$ cat src/rtl/shift_subtract_divider.sv
// shift_subtract_divider
//   Sequential restoring (shift-subtract) unsigned divider. One quotient bit is
//   produced per clock. It shares the start/ready handshake of the add-shift
//   multiplier.
//
// Ports:
//   clock        rising-edge clock
//   reset        asynchronous, active-high; clears all state
//   start        request pulse, sampled only while ready=1
//   a_in         dividend, latched on an accepted start
//   b_in         divisor, latched on an accepted start
//   q            quotient, registered, held until the next accepted start
//   rem          remainder, registered, held until the next accepted start
//   ready        1 = idle, results valid, a new start will be accepted
//   div_by_zero  1 = last operation had divisor 0; held with the results
module shift_subtract_divider #(
    parameter int unsigned WIDTH = 8
) (
    input  logic             clock,
    input  logic             reset,
    input  logic             start,
    input  logic [WIDTH-1:0] a_in,
    input  logic [WIDTH-1:0] b_in,
    output logic [WIDTH-1:0] q,
    output logic [WIDTH-1:0] rem,
    output logic             ready,
    output logic             div_by_zero
);

    localparam int unsigned    CW       = $clog2(WIDTH + 1);
    localparam logic [CW-1:0]  CNT_INIT = CW'(WIDTH);
    localparam logic [CW-1:0]  CNT_ONE  = CW'(1);

    typedef enum logic [1:0] {
        StIdle,
        StRun,
        StDz
    } state_t;

    state_t           r_state,    w_state_next;
    logic [WIDTH-1:0] r_dividend, w_dividend_next;
    logic [WIDTH-1:0] r_divisor,  w_divisor_next;
    logic [WIDTH-1:0] r_p,        w_p_next;
    logic [WIDTH-1:0] r_quot,     w_quot_next;
    logic [CW-1:0]    r_count,    w_count_next;
    logic [WIDTH-1:0] r_q,        w_q_next;
    logic [WIDTH-1:0] r_rem,      w_rem_next;
    logic             r_dz,       w_dz_next;

    // The partial remainder shifted left with the next dividend bit needs
    // WIDTH+1 bits, otherwise the carry out of P is lost when the divisor MSB
    // is set (e.g. 0xFF / 0x80).
    logic [WIDTH:0]   w_t;
    logic             w_ge;
    logic [WIDTH-1:0] w_diff;
    logic [WIDTH-1:0] w_p_new;
    logic [WIDTH-1:0] w_quot_new;

    assign w_t        = {r_p, r_dividend[WIDTH-1]};
    assign w_ge       = (w_t >= {1'b0, r_divisor});
    // When w_ge holds the true difference is below the divisor, so the low
    // WIDTH bits of the subtraction are exact.
    assign w_diff     = w_t[WIDTH-1:0] - r_divisor;
    assign w_p_new    = w_ge ? w_diff : w_t[WIDTH-1:0];
    assign w_quot_new = {r_quot[WIDTH-2:0], w_ge};

    always_comb begin
        w_state_next    = r_state;
        w_dividend_next = r_dividend;
        w_divisor_next  = r_divisor;
        w_p_next        = r_p;
        w_quot_next     = r_quot;
        w_count_next    = r_count;
        w_q_next        = r_q;
        w_rem_next      = r_rem;
        w_dz_next       = r_dz;

        unique case (r_state)
            StIdle: begin
                if (start) begin
                    // Operands are latched even for a zero divisor: the DZ
                    // result reports the dividend as the remainder.
                    w_dividend_next = a_in;
                    w_divisor_next  = b_in;
                    w_p_next        = '0;
                    w_quot_next     = '0;
                    w_count_next    = CNT_INIT;
                    w_state_next    = (b_in == '0) ? StDz : StRun;
                end
            end
            StRun: begin
                w_dividend_next = {r_dividend[WIDTH-2:0], 1'b0};
                w_p_next        = w_p_new;
                w_quot_next     = w_quot_new;
                w_count_next    = r_count - CNT_ONE;
                if (r_count == CNT_ONE) begin
                    w_q_next     = w_quot_new;
                    w_rem_next   = w_p_new;
                    w_dz_next    = 1'b0;
                    w_state_next = StIdle;
                end
            end
            StDz: begin
                w_q_next     = '1;
                w_rem_next   = r_dividend;
                w_dz_next    = 1'b1;
                w_state_next = StIdle;
            end
            default: begin
                w_state_next = StIdle;
            end
        endcase
    end

    always_ff @(posedge clock or posedge reset) begin
        if (reset) begin
            r_state    <= StIdle;
            r_dividend <= '0;
            r_divisor  <= '0;
            r_p        <= '0;
            r_quot     <= '0;
            r_count    <= '0;
            r_q        <= '0;
            r_rem      <= '0;
            r_dz       <= 1'b0;
        end else begin
            r_state    <= w_state_next;
            r_dividend <= w_dividend_next;
            r_divisor  <= w_divisor_next;
            r_p        <= w_p_next;
            r_quot     <= w_quot_next;
            r_count    <= w_count_next;
            r_q        <= w_q_next;
            r_rem      <= w_rem_next;
            r_dz       <= w_dz_next;
        end
    end

    assign q           = r_q;
    assign rem         = r_rem;
    assign div_by_zero = r_dz;
    assign ready       = (r_state == StIdle);

endmodule

$ cat config.mk
export PLATFORM = asap7
export DESIGN_NAME = shift_subtract_divider
export DESIGN_NICKNAME = d
export VERILOG_FILES = /design/src/rtl/shift_subtract_divider.sv
export SDC_FILE = /design/constraint.sdc
export NUM_CORES = 1
export LEC_CHECK = 0
export BUFFER_PORTS_ARGS = -buffer_cell BUFx2_ASAP7_75t_R
export CORE_MARGIN = 0.5
export CORE_UTILIZATION = 60
export CORNER = WC
export CTS_CLUSTER_SIZE = 16
export DETAILED_ROUTE_END_ITERATION = 8
export PLACE_DENSITY = 0.89
export SLEW_MARGIN = 20
export SYNTH_ARGS = -nofsm -noshare
export SYNTH_HDL_FRONTEND = slang
export SYNTH_SLANG_ARGS = --single-unit
$ cat constraint.sdc
# times in ps, capacitances in fF
create_clock -name clock -period 1140 [get_ports clock]
set_input_delay 0 -clock clock [delete_from_list [all_inputs] [get_ports clock]]
set_output_delay 0 -clock clock [all_outputs]
set_load 2 [all_outputs]
### Word-level counts from Yosys, hierarchy flattened

Cells that the tools add are included.

| storage, ports and cells | value |
|---|---|
| flip-flop bits (word level) | 54 |
| output and inout port bits | 18 |

| cells by class | value |
|---|---|
| add/sub/neg operators | 2 |
| order comparisons | 1 |
| equal/unequal tests | 5 |
| mux-type cells | 18 |
| reductions and logical operators | 8 |

Operators with widths:

| cell | count |
|---|---|
| case mux 8 bit (2 select lines) | 4 |
| 2-to-1 mux 8 bit | 5 |
| case mux 7 bit (2 select lines) | 1 |
| greater-or-equal comparator 9 x 8 -> 1 bit | 1 |
| zero test 8 bit | 1 |
| case mux 4 bit (2 select lines) | 1 |
| AND reduction 2 bit | 4 |
| subtractor 8 bit | 1 |
| 2-to-1 mux 2 bit | 3 |
| equality test 4 x 1 -> 1 bit (second input constant) | 1 |
| 2-to-1 mux 4 bit | 1 |
| != test 2 bit (second input constant) | 2 |
| case mux 2 bit (2 select lines) | 1 |
| nonzero test 2 bit | 2 |
| subtractor 4 x 1 -> 4 bit (second input constant) | 1 |
| equality test 2 x 1 -> 1 bit (second input constant) | 1 |
| equality test 2 bit (second input constant) | 1 |
| zero test 2 bit | 1 |
| case mux 1 bit (2 select lines) | 1 |
| 2-to-1 mux 1 bit | 1 |

### Logic depth before layout (Yosys ltp)

Gate-level depths: netlist (run 1).

| depth | value |
|---|---|
| depth in word-level cells | 4 |
| mapped depth | 10 |
| mapped depth without buffers | 10 |

### Worst setup path after synthesis (run 1)

Ideal clock, no wire load.

| path | value |
|---|---|
| path type | flip-flop to flip-flop |
| start | register r_dividend[7] |
| end | register r_p[6] |
| data arrival time | 486.5 ps |
| path slack | 612.9 ps |
| stages on the path, launching flop included | 10 |
| buffers on the path | 0 |
| period minus slack after synthesis | 527.1 ps |
| cell sequence | DFFASRHQNx1 -> AND2x2 -> FAx1 -> MAJx2 -> MAJx2 -> MAJx2 -> MAJx2 -> XNOR2x2 -> AO21x1 -> OAI22x1 |

| between the ends | value |
|---|---|
| longest elaborated chain between the ends | 3 |
| elaborated cells between the ends (all ways) | 4 |

Ends and longest elaborated chain:

| item | RTL line | source |
|---|---|---|
| start, declared | 41 | `logic [WIDTH-1:0] r_dividend, w_dividend_next;` |
| start signal, assigned | 128 | `r_dividend <= w_dividend_next;` |
| subtractor 8 bit or greater-or-equal comparator 9 x 8 -> 1 bit (tied branches) | 63, 60 |  |
| 2-to-1 mux 8 bit (*) | 64 | `assign w_p_new = w_ge ? w_diff : w_t[WIDTH-1:0];` |
| case mux 8 bit (2 select lines) (*) | 78 | `unique case (r_state)` |
| end signal, assigned | 130 | `r_p <= w_p_next;` |
| end, declared | 43 | `logic [WIDTH-1:0] r_p, w_p_next;` |

Every way passes the cells marked *; elsewhere a longest branch is shown, timed or not.
A chain may end at the register's enable or synchronous reset.

### Worst setup path after layout (run 1)

| path | value |
|---|---|
| start | register r_state[0] |
| end | register r_rem[0], in the netlist rem[0] |

| between the ends | value |
|---|---|
| longest elaborated chain between the ends | 3 |
| elaborated cells between the ends (all ways) | 6 |

Ends and longest elaborated chain:

| item | RTL line | source |
|---|---|---|
| start, declared | 40 | `state_t r_state, w_state_next;` |
| start signal, assigned | 117 | `r_state <= StIdle;` |
| start signal, assigned | 127 | `r_state <= w_state_next;` |
| equality test 2 x 1 -> 1 bit or equality test 2 bit (tied branches) | 78 |  |
| != test 2 bit (no line) or nonzero test 2 bit (tied branches) | n/a |  |
| AND reduction 2 bit (no line) | n/a |  |
| end signal, assigned | 134 | `r_rem <= w_rem_next;` |
| end, declared | 47 | `logic [WIDTH-1:0] r_rem, w_rem_next;` |

Several ways; a longest one is shown, not always the timed one.

==> impl_metrics.env, run 1 <==
export IMPL_n_fill_cell=338
export IMPL_insertion_delay_ps=89
export IMPL_final_cells=479
export IMPL_wire_per_inst_um=1.73
export IMPL_powerDensity_nw_per_um2=5060
export IMPL_synth_area_leaders="DFFASRHQNx1 47%, AO21x1 5.8%, NAND2x1 5.0%, OAI22x1 4.0%, INVx1 3.9%"
export IMPL_n_antenna_cell=0
export IMPL_layout_drive_gt1_share_pct=34.8
export IMPL_initial_core_util_pct=61.4
export IMPL_cts_max_level=2
export IMPL_synthTopCellsByCount="54 x DFFASRHQNx1, 39 x INVx1, 29 x AO21x1"
export IMPL_track_usage_pct=11.9
export IMPL_slew_violations=0
export IMPL_cpMaxStageDelayCell="DFFASRHQNx1"
export IMPL_crit_arrival_ps=674
export IMPL_gp_congestion=0.547
export IMPL_p_sw_w=0.000109
export IMPL_path_common_cell="AND2x2"
export IMPL_clock_sinks=54
export IMPL_yosysMostFrequentCell="DFFASRHQNx1"
export IMPL_postCtsSetupRepairBufs=0
export IMPL_cts_buffer_depth=2
export IMPL_crit_fanout=16
export IMPL_antenna_left=0
export IMPL_r2r_setup_slack_ps=529
export IMPL_worst_slew_pin_slew_ps=222
export IMPL_grt_ovfl_total=0
export IMPL_setup_tns_ps=0
export IMPL_synth_area_sq_um=43.6
export IMPL_start_kind="flop"
export IMPL_critical_path_top_delay_family="simple AND/OR/NAND/NOR gates"
export IMPL_min_period_ps=611
export IMPL_comb_power_share_pct=57.5
export IMPL_num_vias=3222
export IMPL_final_util_pct=74.8
export IMPL_path_cells="INVx1 -> AND2x2 -> NAND2x1 -> AND2x2 -> AO32x1 -> AO21x1"
export IMPL_firstDrtPassIters=4
export IMPL_critPathBufInv=1
export IMPL_clkPwrFrac_pct=6.7
export IMPL_dp_cells=427
export IMPL_status="finished, final reports clean"
export IMPL_placementRows=31
export IMPL_die_h_um=9.52
export IMPL_ys_warnings_count=1
export IMPL_path_class="reg2reg"
export IMPL_numCtsBuffers=5
export IMPL_area_growth_pct=21.8
export IMPL_min_period_over_period_pct=53.6
export IMPL_die_area_sq_um=90.7
export IMPL_required_ps=1203
export IMPL_synth_area_leader_cell="DFFASRHQNx1"
export IMPL_drtIter0Drc=53
export IMPL_cts_tree="built"
export IMPL_synth_top_cell_area_share_pct=47.0
export IMPL_grt_pass1_vias=2938
export IMPL_end_kind="flop"
export IMPL_hp_class="in2async"
export IMPL_io_pins=37
export IMPL_p_int_w=0.000159
export IMPL_hpwlAfterDp_um=575
export IMPL_via_per_inst=6.73
export IMPL_async_flop_share_pct=100
export IMPL_swShare_pct=40.6
export IMPL_rsz0062_at_grt="no"
export IMPL_die_w_um=9.52
export IMPL_worst_path_stages=6
export IMPL_nets=437
export IMPL_multi_input_area_sq_um=19.4
export IMPL_ys_flop_type="DFFASRHQNx1"
export IMPL_wirelength_um=828
export IMPL_clk_pin_slew_ps=74
export IMPL_ys_ff_latch=54
export IMPL_io_buffers=36
export IMPL_rr_worst_depth=6
export IMPL_postSynthAreaPerCell_sq_um=0.148
export IMPL_hold_viol=0
export IMPL_ys_seq_area_share_pct=47.0
export IMPL_core_sq_um=71.0
export IMPL_setup_viol=0
export IMPL_fmaxAchievable_mhz=1640
export IMPL_cap_violations=0
export IMPL_ys_types=35
export IMPL_seqCellArea_sq_um=20.5
export IMPL_cpPeakStageDelay_ps=180
export IMPL_grt_pass1_wl_um=1360
export IMPL_drc=0
export IMPL_cts_root_buffer="BUFx2"
export IMPL_timing_slew_headroom_pct=30.5
export IMPL_peakVddDrop_uv=1450
export IMPL_synthCells=295
export IMPL_fin_skew_ps=10.4
export IMPL_p_leak_nw=463
export IMPL_grt_max_degree=38
export IMPL_p_seq_share_pct=35.7
-- path summary, 6_finish.rpt --
path / end / start
max in group asynchronous: r_p[2] / reset
max: rem[0] / r_state[0]
min in group clock: r_dividend[1] / a_in[1]
min: rem[6] / reset
min reg2reg: r_quot[6] / r_quot[6]
max reg2reg: rem[0] / r_state[0]
-- cells in the final DEF (no fill, tap or decap), types with 9 or more instances in the layout --
master,netlist,routed
BUFx2,18,85
DFFASRHQNx1,54,54
TIEHIx1,1,54
INVx1,39,38
AO21x1,29,29
NAND2x1,25,25
AND3x1,16,16
OA21x2,15,15
AND2x2,12,12
OAI22x1,12,12
AO32x1,11,11
XNOR2x2,9,9
-- registers in the layout (all words and copies together), names as in the netlist --
name	count
r_dividend	8
r_count	4
r_state	2
r_quot	7
r_divisor	8
div_by_zero	1
q	8
r_p	8
rem	8
-- layer usage --
layer | global-route usage, % | routed length, um | up-vias
M2 | 26.9 | 253 | 1729
M6 | 0 | 0 | 0
M7 | 0 | 0 | -
M5 | 2.01 | 14 | 0
M1 | - | - | 1173
M4 | 2.26 | 113 | 27
M3 | 26.5 | 447 | 293
-- timing repair --
action,in CTS,in global routing
resized for setup,0,0
hold buffers,42,1
endpoints found under the hold margin,34,4
-- power groups by stage --
| stage | registers (W) | logic, W | clock network, W |
|---|---|---|---|
| floorplan | 0.0000924 | 0.000137 | 0 |
| global placement | 0.0000963 | 0.000142 | 0 |
| detailed placement | 0.0000971 | 0.000146 | 0 |
| CTS | 0.0000957 | 0.000152 | 0.0000180 |
| global route | 0.0000973 | 0.000161 | 0.0000191 |
| finish | 0.0000961 | 0.000155 | 0.0000180 |
-- logic make-up (layout without fill, tap and decap cells) --
family,Yosys count,after routing,synth area share [%]
buffers and inverters,64,133,8.30
other,1,54,0.100
AND/OR/NAND/NOR,65,65,13.4
XOR/XNOR,16,16,6.09
AO/OA/AOI/OAI,89,89,23.2
adder cells (fa/ha/maj),6,6,1.97
flip-flops,54,54,47.0
-- per-stage QoR --
step,power [W],instance area (sq um),worst slack [ps],hold slack (ps)
global route,0.000277,53.1,514,2.44
floorplan,0.000229,45.9,613,14.8
finish,0.000269,53.1,529,5.80
global placement,0.000239,48.7,567,35.8
detailed placement,0.000243,49.0,554,36.2
CTS,0.000265,52.6,543,3.24
-- worst min-delay path: cells and delay by family --
family	cells	cell delay (ps)
buf+inv	6	147
-- area by class of cell --
| cell class | count | area share (%) |
|---|---|---|
| tap | 62 | 3.41 |
| timing repair buffer | 84 | 12.3 |
| clock buffer | 5 | 0.687 |
| sequential | 54 | 38.6 |
| tie | 54 | 4.45 |
| multi-input combinational | 176 | 36.6 |
| inverter | 42 | 3.60 |
| clock inverter | 2 | 0.330 |
No activity file was read; power rests on OpenSTA's default activity.
==> run 2, diff against run 1 <==
- CORE_UTILIZATION: 60 -> 59
- PLACE_DENSITY: 0.89 -> 0.88
- clock period: 1140 -> 620 ps (I/O delays scaled with it)
==> run 2 against run 1 <==
  * Routed wire length rose by 4.5%
  * Combinational power up 85%
  * Critical path depth is 4 higher
  * Critical path type unchanged
  * Critical endpoint is now r_p[6]
  * Largest cell class unchanged
  * Largest power group unchanged
==> impl_metrics.env, run 2 (synthesized netlist as in run 1, its figures left out) <==
export IMPL_nets=441
export IMPL_worst_slew_pin_slew_ps=228
export IMPL_cts_tree="built"
export IMPL_final_util_pct=75.2
export IMPL_end_kind="flop"
export IMPL_gp_congestion=0.545
export IMPL_slew_violations=0
export IMPL_layout_commonest_cell="BUFx2"
export IMPL_cts_root_buffer="BUFx2"
export IMPL_clock_sinks=54
export IMPL_fmaxAchievable_mhz=1780
export IMPL_swShare_pct=39.9
export IMPL_hold_viol=0
export IMPL_wl_m2_um=263
export IMPL_path_class="reg2reg"
export IMPL_wire_per_inst_um=1.79
export IMPL_m3WireLength_um=461
export IMPL_track_usage_pct=12.4
export IMPL_via_per_inst=6.59
export IMPL_hp_class="in2async"
export IMPL_cts_max_level=2
export IMPL_die_h_um=9.59
export IMPL_grt_pass1_vias=3004
export IMPL_placementRows=31
export IMPL_final_cells=484
export IMPL_drc=0
export IMPL_min_period_ps=561
export IMPL_numCtsBuffers=5
export IMPL_comb_power_share_pct=56.9
export IMPL_required_ps=676
export IMPL_dp_cells=431
export IMPL_drtIter0Drc=78
export IMPL_io_buffers=36
export IMPL_critPathLaunch="r_divisor[0]"
export IMPL_setup_viol=0
export IMPL_peakVddDrop_uv=3020
export IMPL_min_period_over_period_pct=90.4
export IMPL_clk_pin_slew_ps=82
export IMPL_powerDensity_nw_per_um2=9370
export IMPL_r2r_start="r_divisor[0]"
export IMPL_die_w_um=9.59
export IMPL_grt_ovfl_total=0
export IMPL_initial_core_util_pct=61.0
export IMPL_clkPwrFrac_pct=8.9
export IMPL_m4WireLength_um=123
export IMPL_dp_slack_ps=84.6
export IMPL_multi_input_area_sq_um=19.4
export IMPL_n_antenna_cell=0
export IMPL_hpwlAfterDp_um=588
export IMPL_io_pins=37
export IMPL_core_sq_um=71.4
export IMPL_setup_slack_ps=59.3
export IMPL_grt_pass1_wl_um=1420
export IMPL_rr_worst_depth=10
export IMPL_timing_slew_headroom_pct=28.6
export IMPL_cts_buffer_depth=2
export IMPL_num_vias=3191
export IMPL_wirelength_um=865
export IMPL_postCtsSetupRepairBufs=0
export IMPL_n_fill_cell=343
export IMPL_rsz0062_at_grt="no"
export IMPL_setup_tns_ps=0
export IMPL_seqCellArea_sq_um=20.5
export IMPL_fin_skew_ps=11.7
export IMPL_hold_slack_ps=1.35
export IMPL_final_cell_mix="91 x BUFx2, 54 x DFFASRHQNx1, 54 x TIEHIx1, 38 x INVx1, 29 x AO21x1"
export IMPL_cap_violations=0
export IMPL_status="finished, final reports clean"
export IMPL_layout_drive_gt1_share_pct=35.5
export IMPL_insertion_delay_ps=91
export IMPL_p_leak_nw=470
export IMPL_antenna_left=0
export IMPL_firstDrtPassIters=5
export IMPL_p_int_w=0.000302
export IMPL_crit_arrival_ps=617
export IMPL_start_kind="flop"
export IMPL_grt_max_degree=36
export IMPL_crit_fanout=3
export IMPL_p_seq_share_pct=34.3
export IMPL_area_growth_pct=23.3
export IMPL_die_area_sq_um=92.0
export IMPL_p_sw_w=0.000201
==> run 2: changes by cell type in the layout (fill, tap and decap cells not counted) <==
| cell | previous run | this run |
|---|---|---|
| INVx5 | 1 | 0 |
| INVx3 | 2 | 1 |
| BUFx2 | 85 | 91 |
| BUFx10 | 2 | 3 |
| BUFx6f | 2 | 1 |
| CKINVDCx5p33 | 0 | 1 |
==> run 2: final timing paths <==
kind | end | slack, ps
worst max-delay path | r_p[6] | 59
worst max register to register | r_p[6] | 59
min in group clock | r_dividend[5] | 6
worst min register to register | r_quot[6] | 80
worst min-delay path | rem[7] | 1
max in group asynchronous | r_p[4] | 437
==> run 2: critical path: stages, from the launching register on <==
cell and delay [ps]:
DFFASRHQNx1 115, INVx1 35, AND2x2 42, FAx1 39, MAJx2 56, MAJx2 47
MAJx2 44, MAJx2 43, XNOR2x2 40, AO21x1 40, OAI22x1 25
==> run 2: cell type report <==
class | instances | area share (%)
clock buffer | 7 | 1.44
timing repair buffer | 88 | 12.3
tap | 62 | 3.37
tie | 54 | 4.40
sequential | 54 | 38.1
clock inverter | 1 | 0.597
multi-input combinational | 176 | 36.2
inverter | 42 | 3.56
==> run 2: metal layers <==
metal	global-route usage, %	vias up	share of wire [%]
M3	26.8	284	53
M7	0	-	0
M1	-	1181	-
M6	0	0	0
M2	28.3	1697	30
M5	2.33	0	2.0
M4	3.20	29	14
==> run 2: power by group through the flow <==
stage,sequential (W),clock [W],combinational (W)
global placement,0.000173,0,0.000267
detailed placement,0.000175,0,0.000272
global route,0.000175,0.0000465,0.000298
finish,0.000173,0.0000447,0.000286
floorplan,0.000170,0,0.000252
CTS,0.000172,0.0000448,0.000282
==> run 2: what timing repair did <==
item | CTS | global route
gates resized for setup | 0 | 0
endpoints found under the hold margin | 51 | 19
hold buffers | 41 | 2
==> run 2: through the flow <==
stage	cell area, sq um	power [W]
5_1_grt	53.7	0.000520
2_1_floorplan	45.9	0.000422
6_report	53.7	0.000503
3_5_place_dp	49.1	0.000446
4_1_cts	53.2	0.000499
3_3_place_gp	49.1	0.000441
==> run 3, diff against run 2 <==
- clock period: 620 -> 560 ps (I/O delays scaled with it)
==> run 3 against run 2 <==
  * The flow now finishes with violations (setup timing)
  * Sequential power up 9%
  * Sequential share of layout area shrank 0.59 points
  * Critical path type unchanged
  * Sequential cell count unchanged
  * First-iteration DRC count decreased by 12%
  * Worst setup slack got worse by 68 ps
  * Critical path depth shrank 2
==> impl_metrics.env, run 3 (synthesized netlist as in run 1, its figures left out) <==
export IMPL_r2r_setup_slack_ps=-9
export IMPL_drtIter0Drc=69
export IMPL_setup_slack_ps=-9.18
export IMPL_min_from="a_in[4]"
export IMPL_hold_slack_ps=4.90
export IMPL_required_ps=626
export IMPL_cts_max_level=2
export IMPL_hp_class="in2reg"
export IMPL_gp_congestion=0.554
export IMPL_layout_commonest_cell="BUFx2"
export IMPL_antenna_left=0
export IMPL_fin_skew_ps=10.7
export IMPL_final_area_sq_um=54.6
export IMPL_path_class="reg2reg"
export IMPL_grt_pass1_vias=3064
export IMPL_via_per_inst=6.83
export IMPL_placementRows=31
export IMPL_powerDensity_nw_per_um2=10500
export IMPL_wl_m2_um=293
export IMPL_r2r_start="r_divisor[1]"
export IMPL_clock_sinks=54
export IMPL_wire_per_inst_um=1.91
export IMPL_min_period_ps=569
export IMPL_cap_violations=0
export IMPL_p_leak_nw=484
export IMPL_crit_fanout=13
export IMPL_min_period_over_period_pct=102
export IMPL_cts_buffer_depth=2
export IMPL_die_area_sq_um=92.0
export IMPL_grt_max_degree=18
export IMPL_dp_slack_ps=19.9
export IMPL_track_usage_pct=12.9
export IMPL_peakVddDrop_uv=3390
export IMPL_drc=0
export IMPL_m3WireLength_um=513
export IMPL_whs_endpoint="r_dividend[4]"
export IMPL_insertion_delay_ps=91
export IMPL_m4WireLength_um=119
export IMPL_hpwlAfterDp_um=614
export IMPL_slew_violations=0
export IMPL_cts_root_buffer="BUFx2"
export IMPL_numCtsBuffers=5
export IMPL_die_h_um=9.59
export IMPL_initial_core_util_pct=61.0
export IMPL_setup_tns_ps=-9.18
export IMPL_area_growth_pct=25.2
export IMPL_n_antenna_cell=0
export IMPL_io_pins=37
export IMPL_setup_viol=1
export IMPL_io_buffers=36
export IMPL_fmaxAchievable_mhz=1760
export IMPL_cts_tree="built"
export IMPL_core_sq_um=71.4
export IMPL_grt_pass1_wl_um=1480
export IMPL_clk_pin_slew_ps=76
export IMPL_firstDrtPassIters=4
export IMPL_die_w_um=9.59
export IMPL_nets=451
export IMPL_grt_ovfl_total=0
export IMPL_timing_slew_headroom_pct=32.2
export IMPL_p_total_w=0.000574
export IMPL_num_vias=3372
export IMPL_rr_worst_depth=8
export IMPL_wirelength_um=942
export IMPL_cts_resized=0
export IMPL_dpl_cell_area_sq_um=49.8
export IMPL_hold_viol=0
export IMPL_crit_arrival_ps=635
export IMPL_worst_slew_pin_slew_ps=217
export IMPL_whs_path_depth=5
export IMPL_end_kind="flop"
export IMPL_layout_drive_gt1_share_pct=37.0
export IMPL_r2r_end="rem[5]"
export IMPL_violations="setup timing"
export IMPL_status="finished with violations"
export IMPL_final_cell_mix="97 x BUFx2, 54 x DFFASRHQNx1, 54 x TIEHIx1, 38 x INVx1, 29 x AO21x1"
export IMPL_start_kind="flop"
## run 3: worst max-delay path by stage
stage	start	to	cells past startpoint
3_5_place_dp	r_divisor[0]	r_p[6]	10
4_1_cts	r_divisor[0]	r_p[6]	10
5_1_grt	r_divisor[1]	rem[5]	8
6_report	r_divisor[1]	rem[5]	8
3_3_place_gp	r_divisor[0]	r_p[6]	10
2_1_floorplan	r_dividend[7]	r_p[6]	9
## run 3: through the flow
stage / instances / util [%]
after CTS: 488 / 75.6
after floorplan: 348 / -
after global placement: 435 / 69.2
after global routing: 494 / 76.4
after detailed placement: 437 / 69.7
final: 494 / 76.4
## run 3: critical path, stage by stage (launching register included)
cell	delay (ps)
DFFASRHQNx1	130
INVx3	26
OA211x2	66
AOI221x1	48
AO221x1	65
AO21x2	72
AND2x2	47
XNOR2x1	34
OA222x2	53
## run 3: where the power goes
part	leakage (nW)	total, W	switching (W)	internal [W]
Sequential	129	0.000189	0.0000386	0.000150
Clock	15.1	0.0000499	0.0000295	0.0000203
Combinational	340	0.000335	0.000163	0.000172
## run 3: final cells by class
| type | instances | area [sq um] |
|---|---|---|
| flip-flops and latches | 54 | 20.5 |
| multi-input cells | 176 | 19.4 |
| fillers | 342 | 16.9 |
| repair buffers | 98 | 7.46 |
| tie cells | 54 | 2.36 |
| inverters | 42 | 1.91 |
| well taps | 62 | 1.81 |
| clock buffers | 7 | 0.773 |
| clock inverters | 1 | 0.321 |
## run 3: repair_timing
action / in CTS / in global routing
setup endpoints to repair: 0 / 3
hold endpoints to repair: 56 / 1
hold buffers: 43 / 1
setup buffers: 0 / 5
## run 3: metal layers
layer | up-vias | global-route usage [%] | part of all wire (%)
M7 | - | 0 | 0
M6 | 0 | 0 | 0
M5 | 0 | 2.38 | 1.6
M4 | 26 | 2.74 | 13
M3 | 314 | 27.7 | 54
M2 | 1830 | 30.2 | 31
M1 | 1202 | - | -
